**src/rtl/dram_rqst_master_if.sv**
```systemverilog
// Bus bundle between the DRAM request FIFO consumer and its two neighbours:
// the request FIFO read port and the PLB/DRAM master bus adapter.
interface dram_rqst_master_if #(
    parameter int DRAM_RQST_FIFO_DATA_WIDTH = 45
);
    logic [DRAM_RQST_FIFO_DATA_WIDTH-1:0] i_dram_rqst_fifo_data;
    logic                                 i_dram_rqst_fifo_empty;
    logic                                 o_dram_rqst_fifo_re;
    logic                                 o_mem_rqst;
    logic                                 o_mem_rnw;
    logic [31:0]                          o_mem_addr;
    logic [11:0]                          o_mem_length;
    logic                                 i_mem_ack;
    logic                                 i_mem_beat;
    logic                                 i_mem_cmplt;
    logic                                 i_mem_err;

    modport master (
        input  i_dram_rqst_fifo_data, i_dram_rqst_fifo_empty,
        input  i_mem_ack, i_mem_beat, i_mem_cmplt, i_mem_err,
        output o_dram_rqst_fifo_re,
        output o_mem_rqst, o_mem_rnw, o_mem_addr, o_mem_length
    );

    modport slave (
        output i_dram_rqst_fifo_data, i_dram_rqst_fifo_empty,
        output i_mem_ack, i_mem_beat, i_mem_cmplt, i_mem_err,
        input  o_dram_rqst_fifo_re,
        input  o_mem_rqst, o_mem_rnw, o_mem_addr, o_mem_length
    );
endinterface

```
**src/rtl/dram_rqst_master.sv**
```systemverilog
// Consumer of the DRAM request FIFO: pops {addr, length, rnw} entries and runs
// each as one DRAM bus transaction, with beat checking, timeout and debug status.
module dram_rqst_master #(
    parameter int DRAM_RQST_FIFO_DATA_WIDTH = 45,
    parameter int BEAT_BYTES_LOG2           = 3,
    parameter int TIMEOUT_CYCLES            = 4096,
    parameter int TIMEOUT_WIDTH             = 13
) (
    input  logic               i_clk,
    input  logic               i_rst_n,
    dram_rqst_master_if.master bus,
    output logic               o_busy,
    output logic               o_err,
    output logic [1:0]         o_err_code,
    output logic [2:0]         o_state,
    output logic [2:0]         o_completed_rqsts
);
    localparam int LEN_W  = 12;
    localparam int BEAT_W = LEN_W - BEAT_BYTES_LOG2 + 1;
    localparam logic [TIMEOUT_WIDTH-1:0] TMO_LAST = TIMEOUT_WIDTH'(TIMEOUT_CYCLES - 1);
    localparam logic [LEN_W:0]           ROUND    = (LEN_W + 1)'((1 << BEAT_BYTES_LOG2) - 1);

    typedef enum logic [2:0] {
        IDLE  = 3'd0,
        POP   = 3'd1,
        LATCH = 3'd2,
        ISSUE = 3'd3,
        WAIT  = 3'd4
    } state_t;

    state_t state, state_nxt;

    logic [31:0]              addr_q;
    logic [LEN_W-1:0]         len_q;
    logic                     rnw_q;
    logic [BEAT_W-1:0]        beat_cnt, beat_cnt_nxt, exp_beats;
    logic [TIMEOUT_WIDTH-1:0] tmo_cnt;
    logic                     err_q;
    logic [1:0]               err_code_q, err_code_nxt;
    logic [2:0]               done_cnt;

    logic [31:0]      fifo_addr;
    logic [LEN_W-1:0] fifo_len;
    logic             fifo_rnw;
    logic [LEN_W:0]   len_round;

    assign fifo_addr = bus.i_dram_rqst_fifo_data[DRAM_RQST_FIFO_DATA_WIDTH-1 -: 32];
    assign fifo_len  = bus.i_dram_rqst_fifo_data[LEN_W:1];
    assign fifo_rnw  = bus.i_dram_rqst_fifo_data[0];
    assign len_round = {1'b0, fifo_len} + ROUND;

    logic ack_hit, cmplt_hit, tmo_hit, zero_hit;
    assign ack_hit   = (state == ISSUE) && bus.i_mem_ack;
    assign cmplt_hit = (state == WAIT) && bus.i_mem_cmplt;
    assign tmo_hit   = (state == WAIT) && !bus.i_mem_cmplt && (tmo_cnt == TMO_LAST);
    assign zero_hit  = (state == LATCH) && (fifo_len == '0);

    // A beat arriving together with i_mem_cmplt still counts toward the total.
    assign beat_cnt_nxt = ((state == WAIT) && bus.i_mem_beat && (beat_cnt != '1))
                        ? beat_cnt + 1'b1 : beat_cnt;

    always_comb begin
        // NOTE: every comb output gets a default first so no latch is inferred.
        err_code_nxt = 2'b00;
        if (cmplt_hit) begin
            if (bus.i_mem_err)                  err_code_nxt = 2'b01;
            else if (beat_cnt_nxt != exp_beats) err_code_nxt = 2'b11;
        end else if (tmo_hit) begin
            err_code_nxt = 2'b10;
        end
    end

    // NOTE: sequential state uses non-blocking assignments only.
    always_ff @(posedge i_clk or negedge i_rst_n) begin
        if (!i_rst_n) state <= IDLE;
        else          state <= state_nxt;
    end

    always_comb begin
        state_nxt = state;
        unique case (state)
            IDLE:    if (!bus.i_dram_rqst_fifo_empty) state_nxt = POP;
            POP:     state_nxt = LATCH;
            LATCH:   state_nxt = zero_hit ? IDLE : ISSUE;
            ISSUE:   if (bus.i_mem_ack) state_nxt = WAIT;
            WAIT:    if (bus.i_mem_cmplt || tmo_hit) state_nxt = IDLE;
            default: state_nxt = IDLE;
        endcase
    end

    // The read strobe is gated by reset so it stays low while reset is held,
    // even with a non-empty FIFO in front of the IDLE state.
    always_comb begin
        bus.o_dram_rqst_fifo_re = i_rst_n && (state == IDLE) && !bus.i_dram_rqst_fifo_empty;
        bus.o_mem_rqst          = (state == ISSUE);
        o_busy                  = (state != IDLE);
        o_state                 = state;
    end

    always_ff @(posedge i_clk or negedge i_rst_n) begin
        if (!i_rst_n) begin
            addr_q     <= '0;
            len_q      <= '0;
            rnw_q      <= 1'b0;
            beat_cnt   <= '0;
            exp_beats  <= '0;
            tmo_cnt    <= '0;
            err_q      <= 1'b0;
            err_code_q <= 2'b00;
            done_cnt   <= 3'd0;
        end else begin
            if (state == LATCH) begin
                addr_q    <= fifo_addr;
                len_q     <= fifo_len;
                rnw_q     <= fifo_rnw;
                beat_cnt  <= '0;
                exp_beats <= BEAT_W'(len_round >> BEAT_BYTES_LOG2);
            end else begin
                beat_cnt <= beat_cnt_nxt;
            end

            if (ack_hit)              tmo_cnt <= '0;
            else if (state == WAIT)   tmo_cnt <= tmo_cnt + 1'b1;

            if (zero_hit || cmplt_hit || tmo_hit) done_cnt <= done_cnt + 3'd1;

            // First error wins: the code is frozen once the sticky flag is up.
            if (!err_q && (err_code_nxt != 2'b00)) begin
                err_q      <= 1'b1;
                err_code_q <= err_code_nxt;
            end
        end
    end

    assign bus.o_mem_addr   = addr_q;
    assign bus.o_mem_length = len_q;
    assign bus.o_mem_rnw    = rnw_q;
    assign o_err             = err_q;
    assign o_err_code        = err_code_q;
    assign o_completed_rqsts = done_cnt;
endmodule

```
**src/flat_wrapper.sv**
```systemverilog
// flat-port wrapper written by rule: the top's interface ports become plain ports
module dram_rqst_master_flat 
#(
    parameter int DRAM_RQST_FIFO_DATA_WIDTH = 45,
    parameter int BEAT_BYTES_LOG2           = 3,
    parameter int TIMEOUT_CYCLES            = 4096,
    parameter int TIMEOUT_WIDTH             = 13
)
  (i_clk, i_rst_n, o_busy, o_err, o_err_code, o_state, o_completed_rqsts, bus_i_dram_rqst_fifo_data, bus_i_dram_rqst_fifo_empty, bus_i_mem_ack, bus_i_mem_beat, bus_i_mem_cmplt, bus_i_mem_err, bus_o_dram_rqst_fifo_re, bus_o_mem_rqst, bus_o_mem_rnw, bus_o_mem_addr, bus_o_mem_length);
  dram_rqst_master_if #(.DRAM_RQST_FIFO_DATA_WIDTH(DRAM_RQST_FIFO_DATA_WIDTH)) bus_i ();
  input  logic i_clk;
  input  logic i_rst_n;
  output logic o_busy;
  output logic o_err;
  output logic [1:0] o_err_code;
  output logic [2:0] o_state;
  output logic [2:0] o_completed_rqsts;
  input wire logic [$bits(bus_i.i_dram_rqst_fifo_data)-1:0] bus_i_dram_rqst_fifo_data;
  input wire logic [$bits(bus_i.i_dram_rqst_fifo_empty)-1:0] bus_i_dram_rqst_fifo_empty;
  input wire logic [$bits(bus_i.i_mem_ack)-1:0] bus_i_mem_ack;
  input wire logic [$bits(bus_i.i_mem_beat)-1:0] bus_i_mem_beat;
  input wire logic [$bits(bus_i.i_mem_cmplt)-1:0] bus_i_mem_cmplt;
  input wire logic [$bits(bus_i.i_mem_err)-1:0] bus_i_mem_err;
  output wire logic [$bits(bus_i.o_dram_rqst_fifo_re)-1:0] bus_o_dram_rqst_fifo_re;
  output wire logic [$bits(bus_i.o_mem_rqst)-1:0] bus_o_mem_rqst;
  output wire logic [$bits(bus_i.o_mem_rnw)-1:0] bus_o_mem_rnw;
  output wire logic [$bits(bus_i.o_mem_addr)-1:0] bus_o_mem_addr;
  output wire logic [$bits(bus_i.o_mem_length)-1:0] bus_o_mem_length;
  assign bus_i.i_dram_rqst_fifo_data = bus_i_dram_rqst_fifo_data;
  assign bus_i.i_dram_rqst_fifo_empty = bus_i_dram_rqst_fifo_empty;
  assign bus_i.i_mem_ack = bus_i_mem_ack;
  assign bus_i.i_mem_beat = bus_i_mem_beat;
  assign bus_i.i_mem_cmplt = bus_i_mem_cmplt;
  assign bus_i.i_mem_err = bus_i_mem_err;
  assign bus_o_dram_rqst_fifo_re = bus_i.o_dram_rqst_fifo_re;
  assign bus_o_mem_rqst = bus_i.o_mem_rqst;
  assign bus_o_mem_rnw = bus_i.o_mem_rnw;
  assign bus_o_mem_addr = bus_i.o_mem_addr;
  assign bus_o_mem_length = bus_i.o_mem_length;
  dram_rqst_master #(.DRAM_RQST_FIFO_DATA_WIDTH(DRAM_RQST_FIFO_DATA_WIDTH), .BEAT_BYTES_LOG2(BEAT_BYTES_LOG2), .TIMEOUT_CYCLES(TIMEOUT_CYCLES), .TIMEOUT_WIDTH(TIMEOUT_WIDTH)) u_core (.i_clk(i_clk), .i_rst_n(i_rst_n), .bus(bus_i), .o_busy(o_busy), .o_err(o_err), .o_err_code(o_err_code), .o_state(o_state), .o_completed_rqsts(o_completed_rqsts));
endmodule
```
**config.mk**
```make
export PLATFORM = ihp-sg13g2
export DESIGN_NAME = dram_rqst_master_flat
export DESIGN_NICKNAME = d
export VERILOG_FILES = /design/src/rtl/dram_rqst_master_if.sv /design/src/rtl/dram_rqst_master.sv /design/src/flat_wrapper.sv
export SDC_FILE = /design/constraint.sdc
export NUM_CORES = 1
export LEC_CHECK = 0
export ABC_AREA = 1
export BUFFER_PORTS_ARGS = -buffer_cell sg13g2_buf_2
export CAP_MARGIN = 20
export CORE_UTILIZATION = 58
export DETAILED_ROUTE_END_ITERATION = 8
export PLACE_DENSITY = 0.91
export SYNTH_ARGS = -nofsm -noshare
export SYNTH_HDL_FRONTEND = slang
export SYNTH_SLANG_ARGS = --single-unit
```
**constraint.sdc**
```tcl
create_clock -name i_clk -period 3 [get_ports i_clk]
set_input_delay 0.3 -clock i_clk [delete_from_list [all_inputs] [get_ports i_clk]]
set_output_delay 0.3 -clock i_clk [all_outputs]
set_load 0.02 [all_outputs]
```
==> results_dict.tcl, run 1 <==
set metrics [dict create \
    status "complete, but fails checks" \
    slew_viol_final 0 \
    worstHoldEndpoint "u_core.bus.o_mem_addr[15]" \
    die_area_sq_um 21600 \
    worstSetupEndpointType "flop" \
    leakagePower_nw 278 \
    clk_latency_ps 330 \
    rsz0062_at_grt "false" \
    layout_commonest_cell "buf_2" \
    ys_types 25 \
    fin_nets 612 \
    yosys_warnings 1 \
    firstDrtPassIters 4 \
    r2r_slack_ps 1090 \
    ys_ff_latch 87 \
    startpoint_type "flop" \
    critPathLaunch "u_core.o_state[0]" \
    ctsResizeCount 0 \
    power-per-cell-area_nw_per_um2 482 \
    rr_endpoint "u_core.o_err_code[0]" \
    wirelength_um 14300 \
    slew_headroom_pct 89.4 \
    worstMarginPinSlew_ps 265 \
    required_ps 3210 \
    grt_overflow 0 \
    fp-row-count 29 \
    clock_skew_ps 5.24 \
    wl_per_cell_um 25.2 \
    netlist_area_sq_um 7250 \
    min_period_ps 1910 \
    r2r_start "u_core.o_state[0]" \
    syn_avg_cell_area_sq_um 17.4 \
    grt_pass1_wl_um 22200 \
    layout_common_cells "108 x buf_2, 87 x dfrbpq_1, 67 x nand2_1, 66 x inv_1, 47 x nor2_1" \
    violations "max-fanout violations" \
    hold_start "bus_i_dram_rqst_fifo_data[28]" \
    finalHoldViolCount 0 \
    ir_drop_v 0.00416 \
    grt_pass1_vias 3327 \
    reg2reg_depth 17 \
    antenna_cells 0 \
    period_share_pct 63.5 \
    drive_gt1_share_pct 23.5 \
    ios 109 \
    cts_hold_buf 0 \
    die_w_um 147 \
    clkTransAtPathRegs_ps 30 \
    hold_class "in2reg" \
    syn_to_final_growth_pct 21.2 \
    numPlacedInstances 541 \
    cts.sinks 87 \
    grt_max_degree 17 \
    grtUsageTotal_pct 9.23 \
    routed-via-count 3269 \
    fmax_mhz 525 \
    path_class "reg2reg" \
    cp.arrival_ps 2120 \
    yosysSeqAreaShare_pct 58.8 \
    clk_path_buf_depth 2 \
    antenna_found_initial 0 \
    gp_congestion 0.556 \
    core_area_sq_um 12200 \
    die_h_um 147 \
    drt_iter0_drc 220 \
    syn-num-nets 468 \
    fanout_violations 1 \
    tns_ps 0 \
    fin_cells 567 \
    cts.htree.levels 4 \
    cts_tree "done" \
    setup_viol 0 \
    antenna_left 0 \
    postCtsSetupBuffers 0 \
    tap_cells 0 \
    holdWs_ps 156 \
    place_hpwl_um 11500 \
    maxCapViolCount 0 \
    syn_inst 416 \
    critPathMaxFanout 6 \
    drc 0 \
    hold_depth 2 \
    cts_buffers 17 \
    vias_per_cell 5.77 \
    port_buffers 108 \
    start_util_pct 59.4 \
    clockRootBuffer "buf_4" \
]
power by group:
part | internal [mW] | switching (mW) | total, mW
Sequential | 2.16 | 0.152 | 2.32
Clock | 0.411 | 0.293 | 0.704
Combinational | 0.542 | 0.673 | 1.22
routing by layer:
metal	up-vias	wire length (um)	share of wire (%)	GRT usage [%]
Metal1	1702	-	-	-
Metal2	1465	8740	61	27.3
Metal3	102	4910	34	11.3
Metal4	0	630	4.4	0.322
Metal5	-	0	0	0
cells in the mapped netlist:
cell,number,area [sq um]
dfrbpq_1,87,4260
nand2_2,3,32.7
nand4_1,7,76.2
nor2_2,1,10.9
nor3_1,18,163
xor2_1,2,29.0
a221oi_1,1,14.5
inv_4,1,10.9
nor4_1,2,21.8
inv_1,57,310
buf_1,9,65.3
o21ai_1,23,209
nor3_2,2,32.7
nor2_1,47,341
nand2b_1,4,36.3
buf_4,1,14.5
inv_2,1,7.26
and2_1,1,9.07
nor2b_1,6,54.4
xnor2_1,12,174
nand2_1,67,486
mux2_1,34,617
nand3_1,23,209
a21o_1,1,12.7
a21oi_1,6,54.4
logic make-up after synthesis:
group | count (synthesis) | synth area share, %
AOI/OAI and AO/OA | 31 | 4.00
xor gates and xnor gates | 14 | 2.80
buffers and inverters | 69 | 5.63
DFF | 87 | 58.8
muxes | 34 | 8.50
and+or+nand+nor | 181 | 20.3
cell type report:
cell class | count | area [sq um]
clock buffers | 17 | 392
clock inverters | 9 | 49.0
fillers | 514 | 3420
inverters | 59 | 328
multi-input cells | 260 | 2580
flip-flops and latches | 87 | 4260
repair buffers | 135 | 1180
state kept, by name, indices dropped and copies added (netlist names):
signal	cells
u_core.bus.o_mem_rnw	1
u_core.o_completed_rqsts	3
u_core.beat_cnt	10
u_core.o_err	1
u_core.o_state	3
u_core.bus.o_mem_addr	32
u_core.tmo_cnt	13
u_core.exp_beats	10
u_core.o_err_code	2
u_core.bus.o_mem_length	12
worst max-delay path, cell delays in order (launching register included):
cell and delay, ps:
dfrbpq_1 220, inv_1 70, nand3_1 220, nor3_1 150, nand2_1 130, nor2_1 120
xnor2_1 120, nand2_1 60, nand2_1 60, nor2_1 90, nand3_1 100, nor2_2 80
nand3_1 100, nand2_2 60, nand2_2 70, nand2_2 50, nand2_1 50, nand2_1 40
stage by stage:
stage          instance area, sq um  power, mW  util, %  setup slack [ps]
3_5_place_dp                   8350       3.54     68.4              1200
4_1_cts                        8790       4.26     72.0              1110
3_3_place_gp                   8350       3.48     68.4              1300
2_1_floorplan                  7250       3.05        -              1370
5_1_grt                        8790       4.42     72.0               870
6_report                       8790       4.24     72.0              1090
how the worst max path moves through the flow:
stage | end | slack (ps)
after floorplan | u_core.o_err_code[0] | 1370
after global placement | u_core.o_err_code[0] | 1300
after detailed placement | u_core.o_err_code[0] | 1200
after CTS | u_core.o_err_code[0] | 1110
after global routing | u_core.o_err_code[0] | 870
final | u_core.o_err_code[0] | 1090
(Power assumes the default switching activity.)
==> run 2, diff against run 1 <==
- CORE_UTILIZATION: 58 -> 53
- PLACE_DENSITY: 0.91 -> 0.84
- clock period: 3 -> 1.8 ns (I/O delays scaled with it)
==> results_dict.tcl, run 2 (synthesized netlist as in run 1, its figures left out) <==
set metrics [dict create \
    cts_tree "done" \
    power-per-cell-area_nw_per_um2 788 \
    port_buffers 108 \
    routed-via-count 3280 \
    clkTransAtPathRegs_ps 40 \
    cp.arrival_ps 1990 \
    largest_register_ffs 32 \
    wl_per_cell_um 23.7 \
    leakagePower_nw 330 \
    maxCapViolCount 0 \
    p_total_mw 7.04 \
    slew_headroom_pct 88.6 \
    drt_iter0_drc 185 \
    syn_to_final_growth_pct 23.2 \
    fp-row-count 30 \
    period_share_pct 98.6 \
    worst_slack_ps 25.2 \
    clk_latency_ps 330 \
    place_hpwl_um 11300 \
    antenna_left 0 \
    rsz0062_at_grt "true" \
    gp_congestion 0.554 \
    tap_cells 0 \
    violations "max-fanout violations" \
    status "complete, but fails checks" \
    start_util_pct 54.8 \
    clockRootBuffer "buf_4" \
    setup_viol 0 \
    antenna_found_initial 0 \
    fmax_mhz 563 \
    die_area_sq_um 23100 \
    fin_nets 628 \
    antenna_cells 0 \
    worstMarginPinSlew_ps 286 \
    vias_per_cell 5.63 \
    path_class "reg2reg" \
    hold_class "in2reg" \
    grtUsageTotal_pct 8.47 \
    grt_max_degree 17 \
    grt_pass1_wl_um 22100 \
    clock_skew_ps 3.71 \
    die_w_um 152 \
    required_ps 2010 \
    clk_path_buf_depth 2 \
    drc 0 \
    min_period_ps 1770 \
    startpoint_type "flop" \
    grt_overflow 0 \
    cts_buffers 17 \
    critPathMaxFanout 6 \
    wirelength_um 13800 \
    die_h_um 152 \
    ir_drop_v 0.00755 \
    cts.sinks 87 \
    worstSetupEndpointType "flop" \
    cts.htree.levels 4 \
    core_area_sq_um 13200 \
    drive_gt1_share_pct 23.7 \
    ios 109 \
    slew_viol_final 0 \
    pre_cts_ws_ps -5.33 \
    layout_commonest_cell "buf_2" \
    layout_common_cells "112 x buf_2, 86 x dfrbpq_1, 67 x nand2_1, 66 x inv_1, 47 x nor2_1" \
    finalHoldViolCount 0 \
    fanout_violations 1 \
    grt_pass1_vias 3385 \
    firstDrtPassIters 4 \
]
==> run 2: cell count changes in the layout (fill, tap and decap cells not counted) <==
cell           before  now
dfrbpq_2            0    1
buf_1              27   37
dfrbpq_1           87   86
buf_2             108  112
dlygate4sd3_1       0    2
==> run 2: where the power goes <==
part / switching [mW] / internal (mW)
combinational: 1.10 / 0.924
clock: 0.479 / 0.685
sequential: 0.242 / 3.61
total: 1.83 / 5.22
==> run 2: per-layer routing <==
layer   track usage, %  routed length, um  up-vias
Metal5               0                  0        -
Metal4           0.275                400        0
Metal3            11.3               5040       64
Metal2            24.0               8390     1474
Metal1               -                  -     1742
==> run 2: cell type report <==
class | instances | area [sq um]
Fill cell | 607 | 4290
Sequential cell | 87 | 4260
Multi-Input combinational cell | 260 | 2580
Timing Repair Buffer | 151 | 1320
Clock buffer | 17 | 392
Inverter | 59 | 328
Clock inverter | 9 | 49.0
==> run 2: critical path, cell delays in order, from the launching register on <==
cell and delay (ps):
dfrbpq_2 210, inv_4 30, nor3_2 120, nand3_1 120, nor3_2 200, buf_2 140, nand3_1 90, nand2b_1 60
nand2_1 70, xnor2_1 80, nand2_1 70, nor2_2 80, nand3_1 110, nand2_2 60, nand2_2 70, nand2_2 50
nand2_1 50, nand2_1 40
==> run 2: what timing repair did <==
item,CTS,global route
hold endpoints to repair,0,2
setup endpoints to repair,2,3
pin swaps,1,5
hold buffers,0,2
gates resized for setup,0,2
setup buffers,4,5
==> run 2: per-stage QoR <==
step / cell area [sq um] / hold slack (ps) / TNS (ps) / utilization, % / instances
floorplan: 7250 / 268 / 0 / - / 416
global placement: 8390 / 270 / 0 / 63.4 / 546
detailed placement: 8390 / 282 / -5.70 / 63.4 / 546
CTS: 8860 / 19.8 / 0 / 67.0 / 576
global route: 8930 / 1.55 / -331 / 67.5 / 583
finish: 8930 / 35.1 / 0 / 67.5 / 583
==> run 2: worst paths after layout <==
check / start / depth (start not counted) / end / slack [ps]
setup / recovery: u_core.o_state[2] / 17 / u_core.o_err_code[0] / 30
hold reg to reg: u_core.o_err_code[1] / 2 / u_core.o_err_code[1] / 290
hold / removal: bus_i_dram_rqst_fifo_data[34] / 2 / u_core.bus.o_mem_addr[21] / 40
min in group asynchronous: i_rst_n / 1 / u_core.bus.o_mem_addr[10] / 70
setup reg to reg: u_core.o_state[2] / 17 / u_core.o_err_code[0] / 30
max in group asynchronous: i_rst_n / 4 / u_core.bus.o_mem_addr[20] / 1110
==> run 3, diff against run 2 <==
- CORE_UTILIZATION: 53 -> 41
- PLACE_DENSITY: 0.84 -> 0.68
==> results_dict.tcl, run 3 (synthesized netlist as in run 1, its figures left out) <==
set metrics [dict create \
    r2r_slack_ps 40 \
    tap_cells 0 \
    largest_register_ffs 32 \
    ir_drop_v 0.0111 \
    hold_start "bus_i_dram_rqst_fifo_data[15]" \
    cp.arrival_ps 1980 \
    vias_per_cell 5.33 \
    maxCapViolCount 0 \
    violations "max-fanout violations" \
    leakagePower_nw 536 \
    slew_headroom_pct 89.2 \
    period_share_pct 97.9 \
    antenna_found_initial 0 \
    wl_per_cell_um 23.9 \
    slew_viol_final 0 \
    clk_latency_ps 340 \
    power-per-cell-area_nw_per_um2 762 \
    grt_pass1_wl_um 21800 \
    worstHoldEndpoint "u_core.bus.o_mem_addr[2]" \
    port_buffers 108 \
    firstDrtPassIters 4 \
    cts_tree "done" \
    die_w_um 168 \
    utilization_pct 54.9 \
    grtUsageTotal_pct 6.90 \
    wirelength_um 14800 \
    power_frac_clock_pct 16.6 \
    clockRootBuffer "buf_4" \
    grt_pass1_vias 3302 \
    cts_buffers 17 \
    routed-via-count 3287 \
    worstSetupEndpointType "flop" \
    place_hpwl_um 11200 \
    combPwrFrac_pct 29.2 \
    core_area_sq_um 17000 \
    layout_commonest_cell "buf_2" \
    fanout_violations 1 \
    sequentialPowerShare_pct 54.2 \
    die_area_sq_um 28200 \
    drt_iter0_drc 172 \
    worstMarginPinSlew_ps 272 \
    syn_to_final_growth_pct 28.9 \
    critPathMaxFanout 3 \
    cts.htree.levels 4 \
    grt_overflow 0 \
    wl_metal2_um 9230 \
    layout_common_cells "109 x buf_2, 85 x dfrbpq_1, 65 x inv_1, 61 x nand2_1, 59 x buf_1" \
    startpoint_type "flop" \
    finalHoldViolCount 0 \
    clkTransAtPathRegs_ps 30 \
    start_util_pct 42.6 \
    required_ps 2020 \
    fp-row-count 34 \
    switching_share_pct 26.2 \
    drc 0 \
    wl_metal4_um 224 \
    min_period_ps 1760 \
    status "complete, but fails checks" \
    gp_congestion 0.512 \
    p_sw_mw 1.87 \
    wl_metal3_um 5310 \
    grt_max_degree 17 \
    holdWs_ps 36.4 \
    clk_path_buf_depth 2 \
    ios 109 \
    cellInternalPower_mw 5.26 \
    antenna_cells 0 \
    die_h_um 168 \
    p_total_mw 7.12 \
    fin_nets 662 \
    reg2reg_depth 21 \
    setup_viol 0 \
    clock_skew_ps 6.49 \
    cts.sinks 87 \
    fill_cells 941 \
    antenna_left 0 \
    rr_endpoint "u_core.o_err_code[0]" \
    rsz0062_at_grt "true" \
    hold_depth 2 \
    r2r_start "u_core.o_state[2]" \
    drive_gt1_share_pct 23.7 \
    hold_class "in2reg" \
    fmax_mhz 568 \
    path_class "reg2reg" \
]
[run 3: power groups by stage]
stage	Sequential, mW	Clock [mW]	Combinational [mW]
global route	3.91	1.29	2.27
CTS	3.85	1.21	2.03
detailed placement	3.88	0	2.02
global placement	3.86	0	1.99
floorplan	4.14	0	0.940
finish	3.86	1.18	2.08
[run 3: through the flow]
stage               cell area (sq um)  setup slack (ps)  std cells  setup TNS, ps
detailed placement               8420              48.2        550              0
global placement                 8420               143        550              0
finish                           9350              38.6        617              0
floorplan                        7250               172        416              0
CTS                              8860              34.8        576              0
global route                     9350              -145        617           -540
[run 3: final cells by class]
cell class                      instances  area, sq um  area share (%)
Sequential cell                        87         4270            45.6
Timing Repair Buffer                  185         1690            18.1
Inverter                               59          330            3.53
Clock buffer                           17          392            4.19
Clock inverter                          9         49.0           0.524
Multi-Input combinational cell        260         2620            28.0
[run 3: metal layers]
metal | global-route usage, % | vias to the layer above | part of all wire [%]
Metal1 | - | 1802 | -
Metal4 | 0 | 0 | 1.5
Metal2 | 18.9 | 1427 | 62
Metal3 | 9.77 | 58 | 36
Metal5 | 0 | - | 0
[run 3: what timing repair did]
action,CTS,global route
hold buffers,0,17
endpoints found under the hold margin,0,17
resized for setup,0,13
setup buffers,0,24
setup endpoints to repair,0,3
[run 3: worst max-delay path, stage by stage (launching register included)]
cell      delay [ps]
dfrbpq_2         200
inv_4             30
nor3_2           100
buf_1             90
buf_1             60
buf_1             70
buf_1             70
buf_1             70
buf_1             80
buf_1             70
buf_1             70
buf_1             70
buf_1             70
buf_1             70
buf_1             80
nand2_1           90
inv_1             60
nand2_2           60
buf_1             70
inv_1             30
nand3_1           90
nand2_2           50
[run 3: worst max-delay path by stage]
stage                                 start                    to  slack, ps  cells after the start
after floorplan           u_core.o_state[2]  u_core.o_err_code[0]        170                     15
after global placement    u_core.o_state[2]  u_core.o_err_code[1]        140                     15
after detailed placement  u_core.o_state[0]  u_core.o_err_code[1]         50                     14
after CTS                 u_core.o_state[0]  u_core.o_err_code[1]         30                     14
after global routing      u_core.o_state[2]  u_core.o_err_code[0]       -140                     21
final                     u_core.o_state[2]  u_core.o_err_code[0]         40                     21
